`src/rtl/cond_logic_it_if.sv`:
```
// rtl/cond_logic_it_if.sv - decode-side bundle between the core and the conditional-execution unit
// The core drives decode fields and reads the gated write enables back.
interface cond_logic_it_if #(
   parameter int NUM_BANKS = 2,
   parameter int IT_DEPTH  = 4
);
   localparam int BW = (NUM_BANKS > 1) ? $clog2(NUM_BANKS) : 1;
   localparam int LW = $clog2(IT_DEPTH + 1);

   logic                InstrValid;
   logic                PCS;
   logic                RegW;
   logic                MemW;
   logic [1:0]          FlagW;
   logic [3:0]          Cond;
   logic [3:0]          ALUFlags;
   logic [BW-1:0]       BankSel;
   logic                ITStart;
   logic [3:0]          ITCond;
   logic [IT_DEPTH-1:0] ITMask;
   logic [LW-1:0]       ITLen;
   logic                Flush;

   logic                PCSrc;
   logic                RegWrite;
   logic                MemWrite;
   logic                CondEx;
   logic [3:0]          FlagsOut;
   logic                InIT;
   logic [LW-1:0]       ITRemain;
   logic                ITErr;

   modport master (
      output InstrValid, PCS, RegW, MemW, FlagW, Cond, ALUFlags, BankSel,
             ITStart, ITCond, ITMask, ITLen, Flush,
      input  PCSrc, RegWrite, MemWrite, CondEx, FlagsOut, InIT, ITRemain, ITErr
   );

   modport slave (
      input  InstrValid, PCS, RegW, MemW, FlagW, Cond, ALUFlags, BankSel,
             ITStart, ITCond, ITMask, ITLen, Flush,
      output PCSrc, RegWrite, MemWrite, CondEx, FlagsOut, InIT, ITRemain, ITErr
   );
endinterface

```
`src/rtl/cond_logic_it.sv`:
```
// rtl/cond_logic_it.sv - banked NZCV flags, ARM condition evaluation and IT block sequencer
// Conditions resolve combinationally from registered flags; only state updates are clocked.
module cond_logic_it #(
   parameter int NUM_BANKS = 2,
   parameter int IT_DEPTH  = 4
) (
   input  logic           CLK,
   input  logic           RESETn,
   cond_logic_it_if.slave bus
);
   localparam int BW = (NUM_BANKS > 1) ? $clog2(NUM_BANKS) : 1;
   localparam int LW = $clog2(IT_DEPTH + 1);

   logic [3:0]          flags_q [NUM_BANKS];
   logic [3:0]          flags_d [NUM_BANKS];
   logic                in_it_q, in_it_d;
   logic [LW-1:0]       it_remain_q, it_remain_d;
   logic [IT_DEPTH-1:0] mask_q, mask_d;
   logic [3:0]          it_cond_q, it_cond_d;
   logic                it_err_q, it_err_d;

   logic [3:0]          cur_flags;
   logic [3:0]          eff_cond;
   logic                cond_true;
   logic                cond_ex;
   logic                gate;
   logic [IT_DEPTH-1:0] len_mask;
   logic                len_ok;
   logic                it_ok;
   logic                it_try;
   logic                it_accept;
   logic                flag_n, flag_z, flag_c, flag_v;

   // Banks beyond NUM_BANKS (non power-of-two counts) read as zero.
   always_comb begin
      cur_flags = 4'b0000;
      for (int b = 0; b < NUM_BANKS; b++) begin
         if (bus.BankSel == BW'(b)) cur_flags = flags_q[b];
      end
   end

   assign {flag_n, flag_z, flag_c, flag_v} = cur_flags;

   always_comb begin
      if (!in_it_q)      eff_cond = bus.Cond;
      else if (mask_q[0]) eff_cond = it_cond_q;
      else               eff_cond = {it_cond_q[3:1], ~it_cond_q[0]};
   end

   always_comb begin
      case (eff_cond)
         4'b0000: cond_true = flag_z;
         4'b0001: cond_true = ~flag_z;
         4'b0010: cond_true = flag_c;
         4'b0011: cond_true = ~flag_c;
         4'b0100: cond_true = flag_n;
         4'b0101: cond_true = ~flag_n;
         4'b0110: cond_true = flag_v;
         4'b0111: cond_true = ~flag_v;
         4'b1000: cond_true = flag_c & ~flag_z;
         4'b1001: cond_true = ~flag_c | flag_z;
         4'b1010: cond_true = (flag_n == flag_v);
         4'b1011: cond_true = (flag_n != flag_v);
         4'b1100: cond_true = ~flag_z & (flag_n == flag_v);
         4'b1101: cond_true = flag_z | (flag_n != flag_v);
         default: cond_true = 1'b1;
      endcase
   end

   // An IT opening a block always executes; one arriving inside a block takes its slot condition.
   assign cond_ex = (bus.ITStart & ~in_it_q) | cond_true;
   assign gate    = bus.InstrValid & cond_ex & ~bus.ITStart;

   assign bus.CondEx   = cond_ex;
   assign bus.PCSrc    = bus.PCS  & gate;
   assign bus.RegWrite = bus.RegW & gate;
   assign bus.MemWrite = bus.MemW & gate;
   assign bus.FlagsOut = cur_flags;
   assign bus.InIT     = in_it_q;
   assign bus.ITRemain = it_remain_q;
   assign bus.ITErr    = it_err_q;

   always_comb begin
      len_mask = '0;
      for (int i = 0; i < IT_DEPTH; i++) begin
         if (i < int'(bus.ITLen)) len_mask[i] = 1'b1;
      end
   end

   // AL has no inverse, so an Else slot under an AL base is malformed.
   assign len_ok    = (bus.ITLen != '0) && (int'(bus.ITLen) <= IT_DEPTH);
   assign it_ok     = len_ok & ~((bus.ITCond == 4'b1110) & (|(~bus.ITMask & len_mask)));
   assign it_try    = bus.ITStart & bus.InstrValid & ~bus.Flush;
   assign it_accept = it_try & ~in_it_q & it_ok;
   assign it_err_d  = it_try & (in_it_q | ~it_ok);

   always_comb begin
      for (int b = 0; b < NUM_BANKS; b++) begin
         flags_d[b] = flags_q[b];
         if (gate && bus.BankSel == BW'(b)) begin
            if (bus.FlagW[1]) flags_d[b][3:2] = bus.ALUFlags[3:2];
            if (bus.FlagW[0]) flags_d[b][1:0] = bus.ALUFlags[1:0];
         end
      end
   end

   always_comb begin
      in_it_d     = in_it_q;
      it_remain_d = it_remain_q;
      mask_d      = mask_q;
      it_cond_d   = it_cond_q;
      if (bus.Flush) begin
         in_it_d     = 1'b0;
         it_remain_d = '0;
         mask_d      = '0;
      end else if (it_accept) begin
         in_it_d     = 1'b1;
         it_remain_d = bus.ITLen;
         mask_d      = bus.ITMask;
         it_cond_d   = bus.ITCond;
      end else if (in_it_q && bus.InstrValid) begin
         if (bus.PCSrc) begin
            in_it_d     = 1'b0;
            it_remain_d = '0;
            mask_d      = '0;
         end else begin
            mask_d      = mask_q >> 1;
            it_remain_d = it_remain_q - LW'(1);
            if (it_remain_q == LW'(1)) in_it_d = 1'b0;
         end
      end
   end

   always_ff @(posedge CLK or negedge RESETn) begin
      if (!RESETn) begin
         for (int b = 0; b < NUM_BANKS; b++) flags_q[b] <= 4'b0000;
         in_it_q     <= 1'b0;
         it_remain_q <= '0;
         mask_q      <= '0;
         it_cond_q   <= 4'b0000;
         it_err_q    <= 1'b0;
      end else begin
         for (int b = 0; b < NUM_BANKS; b++) flags_q[b] <= flags_d[b];
         in_it_q     <= in_it_d;
         it_remain_q <= it_remain_d;
         mask_q      <= mask_d;
         it_cond_q   <= it_cond_d;
         it_err_q    <= it_err_d;
      end
   end
endmodule

```
`src/flat_wrapper.sv`:
```
// flat-port wrapper written by rule: the top's interface ports become plain ports
module cond_logic_it_flat 
#(
   parameter int NUM_BANKS = 2,
   parameter int IT_DEPTH  = 4
)
  (CLK, RESETn, bus_InstrValid, bus_PCS, bus_RegW, bus_MemW, bus_FlagW, bus_Cond, bus_ALUFlags, bus_BankSel, bus_ITStart, bus_ITCond, bus_ITMask, bus_ITLen, bus_Flush, bus_PCSrc, bus_RegWrite, bus_MemWrite, bus_CondEx, bus_FlagsOut, bus_InIT, bus_ITRemain, bus_ITErr);
  cond_logic_it_if #(.NUM_BANKS(NUM_BANKS), .IT_DEPTH(IT_DEPTH)) bus_i ();
  input  logic CLK;
  input  logic RESETn;
  input wire logic [$bits(bus_i.InstrValid)-1:0] bus_InstrValid;
  input wire logic [$bits(bus_i.PCS)-1:0] bus_PCS;
  input wire logic [$bits(bus_i.RegW)-1:0] bus_RegW;
  input wire logic [$bits(bus_i.MemW)-1:0] bus_MemW;
  input wire logic [$bits(bus_i.FlagW)-1:0] bus_FlagW;
  input wire logic [$bits(bus_i.Cond)-1:0] bus_Cond;
  input wire logic [$bits(bus_i.ALUFlags)-1:0] bus_ALUFlags;
  input wire logic [$bits(bus_i.BankSel)-1:0] bus_BankSel;
  input wire logic [$bits(bus_i.ITStart)-1:0] bus_ITStart;
  input wire logic [$bits(bus_i.ITCond)-1:0] bus_ITCond;
  input wire logic [$bits(bus_i.ITMask)-1:0] bus_ITMask;
  input wire logic [$bits(bus_i.ITLen)-1:0] bus_ITLen;
  input wire logic [$bits(bus_i.Flush)-1:0] bus_Flush;
  output wire logic [$bits(bus_i.PCSrc)-1:0] bus_PCSrc;
  output wire logic [$bits(bus_i.RegWrite)-1:0] bus_RegWrite;
  output wire logic [$bits(bus_i.MemWrite)-1:0] bus_MemWrite;
  output wire logic [$bits(bus_i.CondEx)-1:0] bus_CondEx;
  output wire logic [$bits(bus_i.FlagsOut)-1:0] bus_FlagsOut;
  output wire logic [$bits(bus_i.InIT)-1:0] bus_InIT;
  output wire logic [$bits(bus_i.ITRemain)-1:0] bus_ITRemain;
  output wire logic [$bits(bus_i.ITErr)-1:0] bus_ITErr;
  assign bus_i.InstrValid = bus_InstrValid;
  assign bus_i.PCS = bus_PCS;
  assign bus_i.RegW = bus_RegW;
  assign bus_i.MemW = bus_MemW;
  assign bus_i.FlagW = bus_FlagW;
  assign bus_i.Cond = bus_Cond;
  assign bus_i.ALUFlags = bus_ALUFlags;
  assign bus_i.BankSel = bus_BankSel;
  assign bus_i.ITStart = bus_ITStart;
  assign bus_i.ITCond = bus_ITCond;
  assign bus_i.ITMask = bus_ITMask;
  assign bus_i.ITLen = bus_ITLen;
  assign bus_i.Flush = bus_Flush;
  assign bus_PCSrc = bus_i.PCSrc;
  assign bus_RegWrite = bus_i.RegWrite;
  assign bus_MemWrite = bus_i.MemWrite;
  assign bus_CondEx = bus_i.CondEx;
  assign bus_FlagsOut = bus_i.FlagsOut;
  assign bus_InIT = bus_i.InIT;
  assign bus_ITRemain = bus_i.ITRemain;
  assign bus_ITErr = bus_i.ITErr;
  cond_logic_it #(.NUM_BANKS(NUM_BANKS), .IT_DEPTH(IT_DEPTH)) u_core (.CLK(CLK), .RESETn(RESETn), .bus(bus_i));
endmodule
```
`config.mk`:
```
export PLATFORM = asap7
export DESIGN_NAME = cond_logic_it_flat
export DESIGN_NICKNAME = d
export VERILOG_FILES = /design/src/rtl/cond_logic_it_if.sv /design/src/rtl/cond_logic_it.sv /design/src/flat_wrapper.sv
export SDC_FILE = /design/constraint.sdc
export NUM_CORES = 1
export LEC_CHECK = 0
export BUFFER_PORTS_ARGS = -buffer_cell BUFx2_ASAP7_75t_R
export CAP_MARGIN = 10
export CELL_PAD_IN_SITES_DETAIL_PLACEMENT = 0
export CELL_PAD_IN_SITES_GLOBAL_PLACEMENT = 2
export CORE_UTILIZATION = 35
export CORNER = BC
export CTS_BUF_LIST = BUFx16f_ASAP7_75t_R
export CTS_CLUSTER_SIZE = 14
export DETAILED_ROUTE_END_ITERATION = 6
export PLACE_DENSITY_LB_ADDON = 0.1
export SLEW_MARGIN = 40
export SYNTH_ARGS = -nofsm -noshare
export SYNTH_HDL_FRONTEND = slang
export SYNTH_SLANG_ARGS = --single-unit
```
`constraint.sdc`:
```
# times in ps, capacitances in fF
create_clock -name CLK -period 300 [get_ports CLK]
set_clock_uncertainty 15 [all_clocks]
set_input_delay 30 -clock CLK [delete_from_list [all_inputs] [get_ports CLK]]
set_output_delay 30 -clock CLK [all_outputs]
set_load 2 [all_outputs]
```
`asap7_excerpts/config.mk`:
```
# Excerpt of asap7/config.mk
# The design's config.mk overrides what is set with ?=.
export DONT_USE_CELLS          = *x1p*_ASAP7* *xp*_ASAP7*
export DONT_USE_CELLS          += SDF* ICG*
export IO_PLACER_H             ?= M4
export IO_PLACER_V             ?= M5
export MIN_ROUTING_LAYER       ?= M2
export MIN_CLK_ROUTING_LAYER   ?= M4
export MAX_ROUTING_LAYER       ?= M7
```
`asap7_excerpts/tech.lef`:
```
# Excerpt of asap7/lef/asap7_tech_1x_201209.lef
LAYER M1
  TYPE ROUTING ;
  DIRECTION VERTICAL ;
  PITCH 0.036 ;
  WIDTH 0.018 ;
END M1
LAYER M2
  TYPE ROUTING ;
  DIRECTION HORIZONTAL ;
  WIDTH 0.018 ;
  PITCH 0.045 0.036 ;
END M2
LAYER M3
  TYPE ROUTING ;
  DIRECTION VERTICAL ;
  PITCH 0.036 ;
  WIDTH 0.018 ;
END M3
LAYER M4
  TYPE ROUTING ;
  DIRECTION HORIZONTAL ;
  PITCH 0.048 ;
  WIDTH 0.024 ;
END M4
LAYER M5
  TYPE ROUTING ;
  DIRECTION VERTICAL ;
  PITCH 0.048 ;
  WIDTH 0.024 ;
END M5
LAYER M6
  TYPE ROUTING ;
  DIRECTION HORIZONTAL ;
  PITCH 0.064 ;
  WIDTH 0.032 ;
END M6
LAYER M7
  TYPE ROUTING ;
  DIRECTION VERTICAL ;
  PITCH 0.064 ;
  WIDTH 0.032 ;
  TYPE ROUTING ;
  DIRECTION VERTICAL ;
END M7
# Excerpt of asap7/lef/asap7sc7p5t_28_R_1x_220121a.lef
SITE asap7sc7p5t
  CLASS CORE ;
  SIZE 0.054 BY 0.270 ;
END asap7sc7p5t
```
`asap7_excerpts/setRC.tcl`:
```
# Excerpt of asap7/setRC.tcl
# kohm/um and fF/um, for estimates until the routed wires are extracted.
set_layer_rc -layer M2 -resistance 4.62311E-02 -capacitance 1.84542E-01
set_layer_rc -layer M3 -resistance 3.63251E-02 -capacitance 1.53955E-01
set_layer_rc -layer M4 -resistance 2.03083E-02 -capacitance 1.89434E-01
set_layer_rc -layer M5 -resistance 1.93005E-02 -capacitance 1.71593E-01
set_layer_rc -layer M6 -resistance 1.18619E-02 -capacitance 1.76146E-01
set_layer_rc -layer M7 -resistance 1.25311E-02 -capacitance 1.47030E-01
set_wire_rc -signal -resistance 3.23151E-02 -capacitance 1.73323E-01
set_wire_rc -clock -resistance 5.13971E-02 -capacitance 1.44549E-01
```
`asap7_excerpts/cells.lib`:
```
/* An excerpt, not the whole library; the values are those that the flow read. It holds, for a
   selection of cell families, the type with the most total area after synthesis of run 1. It also
   covers part of the worst setup path after synthesis of run 1. Some of that path's arcs have their
   delay table, with only the index points near the path's slews and loads. Where several tables fit
   an arc's edges, the slowest sets its delay; tables that set no delay on this path are left out.
   Units and nominal conditions, the same in each file, are given once. Everything else is left out.
   */
/* asap7/lib/NLDM/asap7sc7p5t_AO_RVT_FF_nldm_211120.lib.gz */
library (asap7sc7p5t_AO_RVT_FF_nldm_211120) {
  delay_model : table_lookup;
  capacitive_load_unit (1,ff);
  leakage_power_unit : "1pW";
  time_unit : "1ps";
  voltage_unit : "1V";
  input_threshold_pct_fall : 50;
  input_threshold_pct_rise : 50;
  nom_temperature : 0;
  nom_voltage : 0.77;
  output_threshold_pct_fall : 50;
  output_threshold_pct_rise : 50;
  slew_lower_threshold_pct_fall : 10;
  slew_lower_threshold_pct_rise : 10;
  slew_upper_threshold_pct_fall : 90;
  slew_upper_threshold_pct_rise : 90;
  operating_conditions (PVT_0P77V_0C) {
    process : 1;
    temperature : 0;
    voltage : 0.77;
  }
  lu_table_template (delay_template_7x7_x1) {
    variable_1 : input_net_transition;
    variable_2 : total_output_net_capacitance;
  }
  cell (AO21x1_ASAP7_75t_R) {
    area : 0.08748;
    leakage_power () {
      value : 82.0151;
    }
    pin (Y) {
      direction : output;
      function : "(A1 * A2) + (B)";
      timing () {
        related_pin : "B";
        timing_sense : positive_unate;
        timing_type : combinational;
        when : "(!A1 * A2)";
        cell_fall (delay_template_7x7_x1) {
          index_1 ("5, 10, 20");
          index_2 ("0.72, 1.44, 2.88, 5.76");
          values ( \
            "14.9859, 17.1689, 20.9613, 27.8794", \
            "16.1007, 18.2854, 22.0666, 28.9953", \
            "18.1893, 20.3957, 24.1997, 31.1317" \
          );
        }
      }
    }
    pin (A1) {
      direction : input;
      capacitance : 0.620008;
    }
    pin (A2) {
      direction : input;
      capacitance : 0.634173;
    }
    pin (B) {
      direction : input;
      capacitance : 0.634463;
    }
  }
}
/* asap7/lib/NLDM/asap7sc7p5t_INVBUF_RVT_FF_nldm_220122.lib.gz */
library (asap7sc7p5t_INVBUF_RVT_FF_nldm_211120) {
  lu_table_template (delay_template_7x7_x1) {
    variable_1 : input_net_transition;
    variable_2 : total_output_net_capacitance;
  }
  cell (BUFx12f_ASAP7_75t_R) {
    area : 0.26244;
    pin (Y) {
      direction : output;
      function : "A";
      timing () {
        related_pin : "A";
        timing_sense : positive_unate;
        timing_type : combinational;
        cell_fall (delay_template_7x7_x1) {
          index_1 ("10, 20, 40, 80");
          index_2 ("5.76, 11.52");
          values ( \
            "13.8548, 15.603", \
            "16.8647, 18.6264", \
            "21.2243, 23.0763", \
            "27.3667, 29.3252" \
          );
        }
      }
    }
    pin (A) {
      direction : input;
      capacitance : 2.60175;
    }
  }
  cell (INVx1_ASAP7_75t_R) {
    area : 0.04374;
    leakage_power () {
      value : 32.6162;
    }
    pin (Y) {
      direction : output;
      function : "!A";
    }
    pin (A) {
      direction : input;
      capacitance : 0.683716;
    }
  }
}
/* asap7/lib/NLDM/asap7sc7p5t_OA_RVT_FF_nldm_211120.lib.gz */
library (asap7sc7p5t_OA_RVT_FF_nldm_211120) {
  lu_table_template (delay_template_7x7_x1) {
    variable_1 : input_net_transition;
    variable_2 : total_output_net_capacitance;
  }
  cell (OA211x2_ASAP7_75t_R) {
    area : 0.11664;
    pin (Y) {
      direction : output;
      function : "(A1 * B * C) + (A2 * B * C)";
      timing () {
        related_pin : "C";
        timing_sense : positive_unate;
        timing_type : combinational;
        when : "(A1 * A2 * B)";
        cell_fall (delay_template_7x7_x1) {
          index_1 ("5, 10, 20, 40");
          index_2 ("1.44, 2.88, 5.76");
          values ( \
            "27.1437, 30.0481, 34.6625", \
            "28.6706, 31.5883, 36.2155", \
            "31.9513, 34.8739, 39.486", \
            "39.046, 41.9706, 46.5695" \
          );
        }
      }
    }
    pin (A1) {
      direction : input;
      capacitance : 0.541166;
    }
    pin (A2) {
      direction : input;
      capacitance : 0.570419;
    }
    pin (B) {
      direction : input;
      capacitance : 0.437017;
    }
    pin (C) {
      direction : input;
      capacitance : 0.447261;
    }
  }
  cell (OA21x2_ASAP7_75t_R) {
    area : 0.10206;
    leakage_power () {
      value : 118.393;
    }
    pin (Y) {
      direction : output;
      function : "(A1 * B) + (A2 * B)";
    }
    pin (A1) {
      direction : input;
      capacitance : 0.618357;
    }
    pin (A2) {
      direction : input;
      capacitance : 0.64849;
    }
    pin (B) {
      direction : input;
      capacitance : 0.636321;
    }
  }
}
/* asap7/lib/NLDM/asap7sc7p5t_SIMPLE_RVT_FF_nldm_211120.lib.gz */
library (asap7sc7p5t_SIMPLE_RVT_FF_nldm_250407) {
  lu_table_template (delay_template_7x7) {
    variable_1 : input_net_transition;
    variable_2 : total_output_net_capacitance;
  }
  cell (AND2x2_ASAP7_75t_R) {
    area : 0.08748;
    cell_leakage_power : 91.3895;
    leakage_power () {
      value : 91.3895;
    }
    pin (Y) {
      direction : output;
      function : "(A * B)";
      timing () {
        related_pin : "B";
        timing_sense : positive_unate;
        timing_type : combinational;
        cell_fall (delay_template_7x7) {
          index_1 ("5, 10, 20");
          index_2 ("1.44, 2.88");
          values ( \
            "13.9294, 16.1726", \
            "15.5715, 17.8149", \
            "18.7696, 20.9977" \
          );
        }
      }
    }
    pin (A) {
      direction : input;
      capacitance : 0.565527;
    }
    pin (B) {
      direction : input;
      capacitance : 0.577011;
    }
  }
  cell (NAND2x1_ASAP7_75t_R) {
    area : 0.08748;
    pin (Y) {
      direction : output;
      function : "(!A) + (!B)";
      timing () {
        related_pin : "A";
        timing_sense : negative_unate;
        timing_type : combinational;
        cell_rise (delay_template_7x7) {
          index_1 ("5, 10");
          index_2 ("1.44, 2.88");
          values ( \
            "9.7572, 13.6493", \
            "11.4082, 15.3268" \
          );
        }
      }
    }
    pin (A) {
      direction : input;
      capacitance : 1.07898;
    }
    pin (B) {
      direction : input;
      capacitance : 1.08055;
    }
  }
}
/* asap7/lib/NLDM/asap7sc7p5t_SEQ_RVT_FF_nldm_220123.lib */
library (asap7sc7p5t_SEQ_RVT_FF_nldm_220123) {
  lu_table_template (delay_template_7x7) {
    variable_1 : input_net_transition;
    variable_2 : total_output_net_capacitance;
  }
  cell (DFFASRHQNx1_ASAP7_75t_R) {
    area : 0.37908;
    leakage_power () {
      value : 190.671;
    }
    pin (QN) {
      direction : output;
      function : "IQN";
      timing () {
        related_pin : "CLK";
        timing_sense : non_unate;
        timing_type : rising_edge;
        cell_fall (delay_template_7x7) {
          index_1 ("5, 10, 20");
          index_2 ("2.88, 5.76");
          values ( \
            "46.7566, 56.3899", \
            "48.2945, 57.9249", \
            "51.0991, 60.73" \
          );
        }
      }
    }
    pin (CLK) {
      direction : input;
      capacitance : 0.503152;
    }
    pin (D) {
      direction : input;
      capacitance : 0.623429;
    }
    pin (RESETN) {
      direction : input;
      capacitance : 0.802909;
    }
    pin (SETN) {
      direction : input;
      capacitance : 1.16446;
    }
    ff (IQN,IQNN) {
      clear : "!SETN";
      clocked_on : "CLK";
      next_state : "!D";
      preset : "!RESETN";
    }
  }
}
```
-- Cells and area after synthesis of run 1, for the excerpt's cell types
- cells by type (cell ; number ; area (sq um)):
    DFFASRHQNx1 ; 21 ; 7.961
    AND2x2 ; 20 ; 1.750
    INVx1 ; 26 ; 1.137
    AO21x1 ; 12 ; 1.050
    OA21x2 ; 9 ; 0.919
    BUFx12f ; 2 ; 0.525
    NAND2x1 ; 5 ; 0.437
    OA211x2 ; 3 ; 0.350
    other types (30) ; 81 ; 9.798
    all cells ; 179 ; 23.926

-- Slew, load and delay along the worst setup path after synthesis of run 1
Ideal clock, no wire load.
- path kind: reg2out
- clock arrival at the launching flip-flop: 0.0 ps
- arcs (cell ; pins ; transitions ; input slew (ps) ; output load (fF) ; arc delay (ps)):
    DFFASRHQNx1 ; CLK to QN ; rise to fall ; 0.0 ; 3.17 ; 46.2
    BUFx12f ; A to Y ; fall to fall ; 28.2 ; 9.34 ; 19.8
    NAND2x1 ; A to Y ; fall to rise ; 8.9 ; 2.43 ; 13.8
    AOI221x1 ; B2 to Y ; rise to fall ; 19.8 ; 0.53 ; 11.8
    AO221x1 ; C to Y ; fall to fall ; 22.1 ; 1.82 ; 28.5
    OA211x2 ; C to Y ; fall to fall ; 14.2 ; 0.63 ; 28.4
    AO21x1 ; B to Y ; fall to fall ; 9.2 ; 1.59 ; 18.5
    OA31x2 ; A2 to Y ; fall to fall ; 11.3 ; 6.77 ; 26.3
    BUFx12f ; A to Y ; fall to fall ; 22.5 ; 10.36 ; 18.8
    AND2x2 ; B to Y ; fall to fall ; 9.2 ; 2.00 ; 16.2
- arrival: 228.2 ps
- required time: 255.0 ps
- path slack: 26.8 ps

==> impl_metrics.json, run 1 <==
{
  "tns_ps": -16.3,
  "routabilityCongestion": 0.512,
  "wl_per_cell_um": 1.63,
  "initial_core_util_pct": 36.0,
  "cp.arrival_ps": 260,
  "die_width_um": 10.3,
  "final_max_slew_viol_count": 0,
  "synth_top_area_share_pct": 33.3,
  "worstSetupPathType": "reg2out",
  "synth-seq-area-share_pct": 33.3,
  "hold_class": "in2reg",
  "track_usage_pct": 6.03,
  "grt_pass1_vias": 1824,
  "clk_latency_ps": 28,
  "nNetsFinal": 286,
  "drc": 0,
  "coreArea_sq_um": 66.5,
  "highest_layer": "M5",
  "powerDensity_nw_per_um2": 21100,
  "finalHoldViolations": 0,
  "whs_path_depth": 2,
  "cp-start-kind": "register",
  "dp_hpwl_um": 396,
  "crit_buf_inv": 2,
  "netlist_top_cells_area": "DFFASRHQNx1, AND2x2, INVx1",
  "timing.final.ws_setup_ps": -5.10,
  "crit_family": "compound AO/OA/AOI/OAI gates",
  "drt-pass1-iter-count": 3,
  "cap_violations": 0,
  "yosysWarnings": 1,
  "synth-main-ff-cell": "DFFASRHQNx1",
  "min_to": "u_core.it_cond_q[0]",
  "syn_inst": 179,
  "worst_slew_pin_slew_ps": 73.6,
  "max-slew-margin-rel_pct": 77.0,
  "r2r_cells": 11,
  "cts_root_buf": "BUFx16f",
  "antenna-diode-count": 0,
  "max_freq_mhz": 3280,
  "cpPeakStageDelay_ps": 48,
  "synth.avg_cell_area_sq_um": 0.134,
  "portBuffers": 42,
  "cts_made_buffers": 3,
  "routed_wl_um": 512,
  "rows": 30,
  "cp-end-kind": "output port",
  "r2r_start": "u_core.bus.InIT",
  "critPathSlowestCell": "DFFASRHQNx1",
  "min_period_ps": 305,
  "power.total_uw": 669,
  "die_y_um": 10.3,
  "status": "complete, but fails checks",
  "synth.most_common_cell": "INVx1",
  "final_cell_count_no_fill": 315,
  "synthArstFlopShare_pct": 100,
  "p_leak_uw": 0.0178,
  "vdd_drop_max_v": 0.00554,
  "cts_tree": "done",
  "grt_max_degree": 22,
  "dr_wl_m4_um": 31,
  "syn-cell-area_sq_um": 23.9,
  "viasPerCell": 5.99,
  "violations": "setup timing",
  "synth_top_cells_by_count": "INVx1, DFFASRHQNx1, AND2x2",
  "startpoint": "u_core.bus.InIT",
  "ioPinCount": 43,
  "m2_length_um": 232,
  "min_from": "bus_ITCond[0]",
  "cp_data_required_time_ps": 255,
  "path_cells": "BUFx6f > OR2x6 > AND2x4 > AO221x1 > OA211x2 > AO21x1 > OA31x2 > AND2x2 > BUFx3",
  "netlist.top_cell.by_area": "DFFASRHQNx1",
  "dr.first_iter.drc_count": 22,
  "fillCellCount": 388,
  "setup_viol": 5,
  "r2r_slack_ps": -1,
  "cts_buffer_depth": 2,
  "htreeDepth": 1,
  "dieArea_sq_um": 105,
  "grt_pass1_wl_um": 853,
  "clk_pin_slew_worst_paths_ps": 8,
  "area_growth_pct": 32.5,
  "vias": 1887,
  "hold_ws_ps": 1.30,
  "rsz0062_at_grt": "true",
  "layout-drive-gt1-share_pct": 48.6,
  "ys_ff_latch": 21,
  "r2r-end": "u_core.bus.ITRemain[2]",
  "cp_max_fo": 5,
  "dp_slack_ps": 1.28,
  "cts.sinks": 21,
  "wl_m3_um": 224,
  "ant_nets": 0,
  "fin_crit_sh_pct": 102,
  "grt-ovfl-total": 0,
  "synth.distinct_cells": 38,
  "dpl.cell_count": 300
}
## flip-flops by register name, indices dropped and copies added, names as in the netlist
signal and count:
u_core.flags_q 8, u_core.mask_q 4, u_core.bus.InIT 1, u_core.bus.ITErr 1, u_core.bus.ITRemain 3, u_core.it_cond_q 4
## routing by layer
| metal | vias up | global-route usage (%) |
|---|---|---|
| M7 | - | 0 |
| M6 | 0 | 0 |
| M5 | 0 | 2.06 |
| M4 | 26 | 1.80 |
| M3 | 86 | 10.6 |
| M2 | 1022 | 15.2 |
| M1 | 753 | - |
## cell type report
type	count	area [sq um]	area share, %
sequential	21	7.96	25.1
tie	21	0.919	2.90
timing repair buffer	58	4.91	15.5
inverter	28	1.27	4.00
multi-input combinational	123	13.9	43.7
tap	60	1.75	5.52
clock inverter	1	0.0583	0.184
clock buffer	3	0.962	3.04
## logic make-up (layout without fill, tap and decap cells)
kind of cell              Yosys count  after routing  synth area share [%]
xor gates and xnor gates            4              4                  2.68
DFF                                21             21                  33.3
other                               1             21                 0.183
and+or+nand+nor                    61             61                  25.7
buffers and inverters              34             90                  9.45
AOI/OAI and AO/OA                  58             58                  28.7
## placed cells by master (no fill, tap or decap), types with 2 or more instances in the layout
cell type	Yosys	final
DFFASRHQNx1	21	21
AND3x1	4	4
OA21x2	9	9
BUFx6f	1	4
AND2x2	20	19
NAND2x1	5	4
NOR2x1	8	8
BUFx16f	0	3
XNOR2x2	3	3
NOR3x1	2	2
AND4x1	4	4
INVx2	1	2
NAND3x1	4	4
AO21x1	12	12
AO221x1	5	5
BUFx2	0	39
INVx1	26	26
TIEHIx1	1	21
OAI21x1	4	4
AND4x2	5	5
NAND2x2	2	3
BUFx3	1	14
AO22x1	3	3
OA31x2	2	2
OR3x1	3	3
AO21x2	9	9
AOI21x1	5	5
AOI221x1	2	2
OA211x2	3	3
## through the flow
step / area [sq um] / util [%]
after detailed placement: 29.2 / 43.9
after global routing: 31.7 / 47.7
after floorplan: 24.8 / -
after CTS: 31.3 / 47.1
final: 31.7 / 47.7
after global placement: 29.2 / 43.9
## what timing repair did
item,CTS,global route
hold buffers,1,0
hold endpoints to repair,21,0
gates resized for setup,8,5
setup endpoints to repair,4,18
cloned,1,0
pin swaps,7,5
setup buffers,7,2
## worst max-delay path by stage
stage,endpoint,slack [ps],cells after the start
after floorplan,bus_MemWrite,27,9
after global placement,bus_RegWrite,2,9
after detailed placement,bus_MemWrite,1,9
after CTS,bus_PCSrc,-8,10
after global routing,bus_RegWrite,-12,11
final,bus_MemWrite,-5,9
## power breakdown
part	internal [uW]	leakage (uW)	total [uW]	switching (uW)
Sequential	142	0.00231	172	30.3
Clock	92.4	0.00101	135	42.5
Combinational	203	0.0144	361	158
No activity file was read; power rests on OpenSTA's default activity.
==> run 2, diff against run 1 <==
--- a/config.mk
+++ b/config.mk
@@ -5,15 +5,15 @@
 export SDC_FILE = /design/constraint.sdc
 export NUM_CORES = 1
 export LEC_CHECK = 0
-export BUFFER_PORTS_ARGS = -buffer_cell BUFx2_ASAP7_75t_R
 export CAP_MARGIN = 10
 export CELL_PAD_IN_SITES_DETAIL_PLACEMENT = 0
 export CELL_PAD_IN_SITES_GLOBAL_PLACEMENT = 2
-export CORE_UTILIZATION = 35
+export CORE_UTILIZATION = 39
 export CORNER = BC
 export CTS_BUF_LIST = BUFx16f_ASAP7_75t_R
 export CTS_CLUSTER_SIZE = 14
 export DETAILED_ROUTE_END_ITERATION = 6
+export DONT_BUFFER_PORTS = 1
 export PLACE_DENSITY_LB_ADDON = 0.1
 export SLEW_MARGIN = 40
 export SYNTH_ARGS = -nofsm -noshare
==> run 2 against run 1 <==
Compared with the run above:
- core utilization increased by 1.6 points
- register-to-register slack better by 7 ps
- global-route usage grew 0.61 points
- sequential share of layout area up 2.3 points
- design area decreased by 8.6%
- critical endpoint is now bus_PCSrc
- non-clock buffer count decreased by 30
- worst hold slack worse by 1.4 ps
- the flow finishes with violations (hold timing, setup timing)
- maximum frequency increased by 1.7%
- sequential cell count stayed put
- sequential power hardly changed
- critical path type unchanged
==> impl_metrics.json, run 2 (synthesized netlist as in run 1, its figures left out) <==
{
  "status": "complete, but fails checks",
  "violations": "hold timing, setup timing",
  "grt-ovfl-total": 0,
  "coreArea_sq_um": 58.8,
  "ioPinCount": 43,
  "combPwrFrac_pct": 50.6,
  "mostFrequentLayoutCells": "INVx1, BUFx2, DFFASRHQNx1, TIEHIx1, AND2x2",
  "grt_pass1_wl_um": 821,
  "finalHoldViolations": 1,
  "dp_hpwl_um": 388,
  "cp-end-kind": "output port",
  "drc": 0,
  "cp.arrival_ps": 255,
  "setup_viol": 1,
  "cp-start-kind": "register",
  "track_usage_pct": 6.64,
  "cts_buffer_depth": 2,
  "dieArea_sq_um": 96.7,
  "cts_root_buf": "BUFx16f",
  "rsz0062_at_grt": "true",
  "htreeDepth": 1,
  "regMostFlops": "u_core.flags_q",
  "viasPerCell": 6.35,
  "power.switching_uw": 221,
  "cap_violations": 0,
  "cp_max_fo": 5,
  "initial_core_util_pct": 40.7,
  "worstSetupPathType": "reg2out",
  "drt-pass1-iter-count": 3,
  "ant_nets": 0,
  "layout-drive-gt1-share_pct": 41.3,
  "top_regs": "u_core.flags_q: 8 flops, u_core.it_cond_q: 4 flops, u_core.mask_q: 4 flops",
  "final_max_slew_viol_count": 0,
  "clk_latency_ps": 29,
  "swShare_pct": 35.2,
  "vias": 1783,
  "rows": 28,
  "grt_pass1_vias": 1705,
  "power_frac_seq_pct": 28.0,
  "layout_commonest_cell": "INVx1",
  "largest_reg_flops": 8,
  "p_leak_uw": 0.0156,
  "grt_max_degree": 22,
  "p_int_uw": 406,
  "nNetsFinal": 256,
  "cp_data_required_time_ps": 255,
  "vdd_drop_max_v": 0.00484,
  "m2_length_um": 220,
  "multi_input_area_sq_um": 13.9,
  "powerDensity_nw_per_um2": 21600,
  "hold_class": "in2reg",
  "die_y_um": 9.83,
  "min_period_ps": 300,
  "dp_slack_ps": 4.08,
  "wl_per_cell_um": 1.86,
  "die_width_um": 9.83,
  "area_growth_pct": 21.1,
  "cts.sinks": 21,
  "hold_ws_ps": -0.0921,
  "portBuffers": 0,
  "cts_made_buffers": 3,
  "clk_pin_slew_worst_paths_ps": 8,
  "fin_crit_sh_pct": 100,
  "highest_layer": "M5",
  "fillCellCount": 336,
  "wl_m3_um": 223,
  "worst_slew_pin_slew_ps": 70.9,
  "routed_wl_um": 522,
  "routabilityCongestion": 0.531,
  "timing.final.ws_setup_ps": -0.127,
  "pwr-share-clk_pct": 21.5,
  "cts_tree": "done",
  "max_freq_mhz": 3330,
  "dr.first_iter.drc_count": 28,
  "final_core_util_pct": 49.3,
  "max-slew-margin-rel_pct": 77.9,
  "dr_wl_m4_um": 49,
  "antenna-diode-count": 0,
  "regArea_sq_um": 7.96
}
-- run 2: final timing paths --
path	depth (start not counted)	slack, ps	from	endpoint
worst max-delay path	9	-0.1	u_core.bus.InIT	bus_PCSrc
worst min-delay path	2	-0.09	bus_InstrValid	u_core.bus.ITErr
worst max register to register	10	5	u_core.bus.InIT	u_core.flags_q[6]
worst min register to register	2	36	u_core.flags_q[5]	u_core.flags_q[5]
max in group asynchronous	2	247	RESETn	u_core.flags_q[1]
min in group asynchronous	2	7	RESETn	u_core.bus.ITErr
-- run 2: power groups by stage --
stage | combinational (uW) | sequential (uW) | clock (uW)
2_1_floorplan | 269 | 174 | 0
3_3_place_gp | 285 | 176 | 0
3_5_place_dp | 286 | 176 | 0
4_1_cts | 303 | 175 | 135
5_1_grt | 331 | 178 | 138
6_report | 317 | 175 | 135
-- run 2: critical path: stages (launching register included) --
cell         delay (ps)
DFFASRHQNx1          48
BUFx6f               20
OR2x6                20
AND2x4               15
AO221x1              23
OA211x2              28
AO21x1               19
OA31x2               27
NAND2x2              15
INVx2                 8
-- run 2: metrics by stage --
stage | TNS [ps] | cells | power (uW) | cell area, sq um
2_1_floorplan | 0 | 199 | 443 | 24.8
3_3_place_gp | 0 | 252 | 461 | 25.8
3_5_place_dp | 0 | 252 | 461 | 25.8
4_1_cts | -0.916 | 278 | 613 | 28.4
5_1_grt | -21.3 | 281 | 648 | 29.0
6_report | -0.127 | 281 | 627 | 29.0
-- run 2: area by class of cell --
cell class	count	share of cell area, %
clock buffers	3	3.32
clock inverters	1	0.151
inverters	28	4.43
multi-input cells	123	48.0
flip-flops and latches	21	27.5
well taps	56	5.63
tie cells	21	3.17
repair buffers	28	7.80
-- run 2: repair_timing --
item                                    in CTS  in global routing
pin swaps                                    1                  4
endpoints found under the setup margin       3                  9
endpoints found under the hold margin       36                  0
gates resized for setup                      1                  6
setup buffers                                2                  2
gates cloned                                 0                  1
hold buffers                                20                  0
-- run 2: layer usage --
layer / vias to the layer above / global-route usage, %
M6: 0 / 0
M1: 693 / -
M4: 31 / 2.79
M3: 108 / 11.3
M5: 0 / 2.95
M2: 951 / 15.8
M7: - / 0
==> run 3, diff against run 2 <==
--- a/config.mk
+++ b/config.mk
@@ -8,6 +8,7 @@
 export CAP_MARGIN = 10
 export CELL_PAD_IN_SITES_DETAIL_PLACEMENT = 0
 export CELL_PAD_IN_SITES_GLOBAL_PLACEMENT = 2
+export CORE_ASPECT_RATIO = 0.7
 export CORE_UTILIZATION = 39
 export CORNER = BC
 export CTS_BUF_LIST = BUFx16f_ASAP7_75t_R
==> run 3 against run 2 <==
Compared with the run above:
- the run ends with hold timing unresolved
- wire length down 0.77%
- first-iteration DRC count up 29%
- global-route usage down 0.17 points
- maximum frequency up 2.4%
- worst hold slack worse by 0.75 ps
- design area down 1.3%
- power down 1.3%
- core utilization up 0.29 points
- critical endpoint is now bus_MemWrite
- largest cell class unchanged
- highest routed layer unchanged
==> impl_metrics.json, run 3 (synthesized netlist as in run 1, its figures left out) <==
{
  "status": "complete, but fails checks",
  "violations": "hold timing",
  "dp_slack_ps": 9.62,
  "gr-max-usage-layer": "M2",
  "m4_usage_pct": 3.27,
  "cp-start-kind": "register",
  "cts_tree": "done",
  "top_regs": "u_core.flags_q: 8 flops, u_core.it_cond_q: 4 flops, u_core.mask_q: 4 flops",
  "regArea_sq_um": 7.96,
  "antenna-diode-count": 0,
  "pwr-share-clk_pct": 21.7,
  "combPwrFrac_pct": 49.9,
  "cp_max_fo": 5,
  "worst_slew_pin_slew_ps": 72.0,
  "cts_made_buffers": 3,
  "clk_latency_ps": 29,
  "grt_pass1_vias": 1601,
  "cp-end-kind": "output port",
  "swShare_pct": 35.2,
  "ioPinCount": 43,
  "max_freq_mhz": 3410,
  "drt-pass1-iter-count": 4,
  "use_m3_pct": 9.91,
  "power.total_uw": 619,
  "cts.sinks": 21,
  "timing.final.ws_setup_ps": 6.80,
  "mostFrequentLayoutCells": "INVx1, BUFx2, DFFASRHQNx1, TIEHIx1, AND2x2",
  "dieArea_sq_um": 97.2,
  "htreeDepth": 1,
  "regMostFlops": "u_core.flags_q",
  "p_int_uw": 401,
  "track_usage_pct": 6.47,
  "dp_hpwl_um": 403,
  "drc": 0,
  "die_width_um": 11.4,
  "crit_family": "compound AO/OA/AOI/OAI gates",
  "whs_path_depth": 2,
  "power.switching_uw": 218,
  "r2r_start": "u_core.bus.InIT",
  "cts_root_buf": "BUFx16f",
  "hold_class": "in2reg",
  "cp.arrival_ps": 248,
  "min_from": "bus_ITCond[2]",
  "nNetsFinal": 259,
  "initial_core_util_pct": 41.5,
  "hold_ws_ps": -0.845,
  "vdd_drop_max_v": 0.00848,
  "vias": 1820,
  "wl_per_cell_um": 1.89,
  "multi_input_area_sq_um": 13.7,
  "final_max_slew_viol_count": 0,
  "r2r_cells": 10,
  "crit_buf_inv": 1,
  "path_cells": "BUFx3 > AND3x1 > AO21x1 > OA21x2 > AND4x1 > OA31x2 > OA31x2 > AND2x2",
  "timing.critical_path.mode_cell": "OA31x2",
  "area_growth_pct": 19.6,
  "power_frac_seq_pct": 28.4,
  "gr-usage-m2_pct": 17.3,
  "finalHoldViolations": 1,
  "cpPeakStageDelay_ps": 47,
  "rows": 23,
  "critPathSlowestCell": "DFFASRHQNx1",
  "layout_commonest_cell": "INVx1",
  "setup_viol": 0,
  "portBuffers": 0,
  "r2r_slack_ps": 11,
  "dr.first_iter.drc_count": 36,
  "grt-ovfl-total": 0,
  "r2r-end": "u_core.flags_q[7]",
  "min_period_ps": 293,
  "routabilityCongestion": 0.530,
  "layout-drive-gt1-share_pct": 42.1,
  "max-slew-margin-rel_pct": 77.5,
  "cp_data_required_time_ps": 255,
  "min_to": "u_core.it_cond_q[2]",
  "powerDensity_nw_per_um2": 21600,
  "cts_buffer_depth": 2,
  "grt_max_degree": 22,
  "fillCellCount": 315,
  "grt_pass1_wl_um": 800,
  "viasPerCell": 6.64,
  "clk_pin_slew_worst_paths_ps": 9,
  "fin_crit_sh_pct": 97.7,
  "largest_reg_flops": 8,
  "cap_violations": 0,
  "routed_wl_um": 518,
  "ant_nets": 0,
  "die_y_um": 8.55,
  "worstSetupPathType": "reg2out",
  "tns_ps": 0,
  "p_leak_uw": 0.0152,
  "coreArea_sq_um": 57.7
}
run 3: cell types whose count changed in the layout (fill, tap and decap cells not counted), sizes merged:
| cell | before | now |
|---|---|---|
| BUF | 31 | 34 |
run 3: repair_timing:
action,CTS,global route
hold endpoints to repair,36,5
resized for setup,0,2
setup buffers,1,3
setup endpoints to repair,3,15
pin swaps,0,1
hold buffers,18,5
run 3: area by class of cell:
| type | count | area share, % |
|---|---|---|
| multi-input combinational | 123 | 47.8 |
| clock inverter | 1 | 0.204 |
| tie | 21 | 3.21 |
| tap | 46 | 4.69 |
| sequential | 21 | 27.8 |
| inverter | 28 | 4.43 |
| clock buffer | 3 | 3.36 |
| timing repair buffer | 31 | 8.51 |
run 3: layer usage:
| metal | wire length, um | up-vias |
|---|---|---|
| M1 | - | 699 |
| M2 | 235 | 988 |
| M4 | 58 | 23 |
| M6 | 0 | 0 |
| M5 | 23 | 0 |
| M7 | 0 | - |
| M3 | 201 | 110 |
run 3: power by group through the flow:
stage / logic [uW] / registers, uW / clock network [uW]
finish: 309 / 175 / 134
global route: 323 / 178 / 140
CTS: 298 / 176 / 136
detailed placement: 284 / 177 / 0
global placement: 284 / 177 / 0
floorplan: 269 / 174 / 0
run 3: worst max-delay path by stage:
stage                                   endpoint  depth (start not counted)  slack, ps       startpoint
after floorplan                     bus_MemWrite                          9         27  u_core.bus.InIT
after global placement         u_core.flags_q[7]                          9         14  u_core.bus.InIT
after detailed placement  u_core.bus.ITRemain[2]                          9         10  u_core.bus.InIT
after CTS                 u_core.bus.ITRemain[2]                         10          2  u_core.bus.InIT
after global routing                bus_RegWrite                          8       -0.5  u_core.bus.InIT
final                               bus_MemWrite                          8          7  u_core.bus.InIT
run 3: metrics by stage:
| stage | instance area (sq um) | std cells | hold slack, ps | util [%] |
|---|---|---|---|---|
| 2_1_floorplan | 24.8 | 199 | -1.90 | - |
| 3_3_place_gp | 25.5 | 243 | -1.42 | 44.2 |
| 3_5_place_dp | 25.5 | 243 | -1.39 | 44.2 |
| 4_1_cts | 27.9 | 266 | 0.0210 | 48.4 |
| 5_1_grt | 28.6 | 274 | 0.0171 | 49.6 |
| 6_report | 28.6 | 274 | -0.845 | 49.6 |
run 3: worst register-to-register path: cells and delay by family (launching register included):
| family | cells | stage delay, ps |
|---|---|---|
| flops | 1 | 47 |
| compound gates | 5 | 97 |
| simple gates | 3 | 75 |
| buf+inv | 2 | 42 |
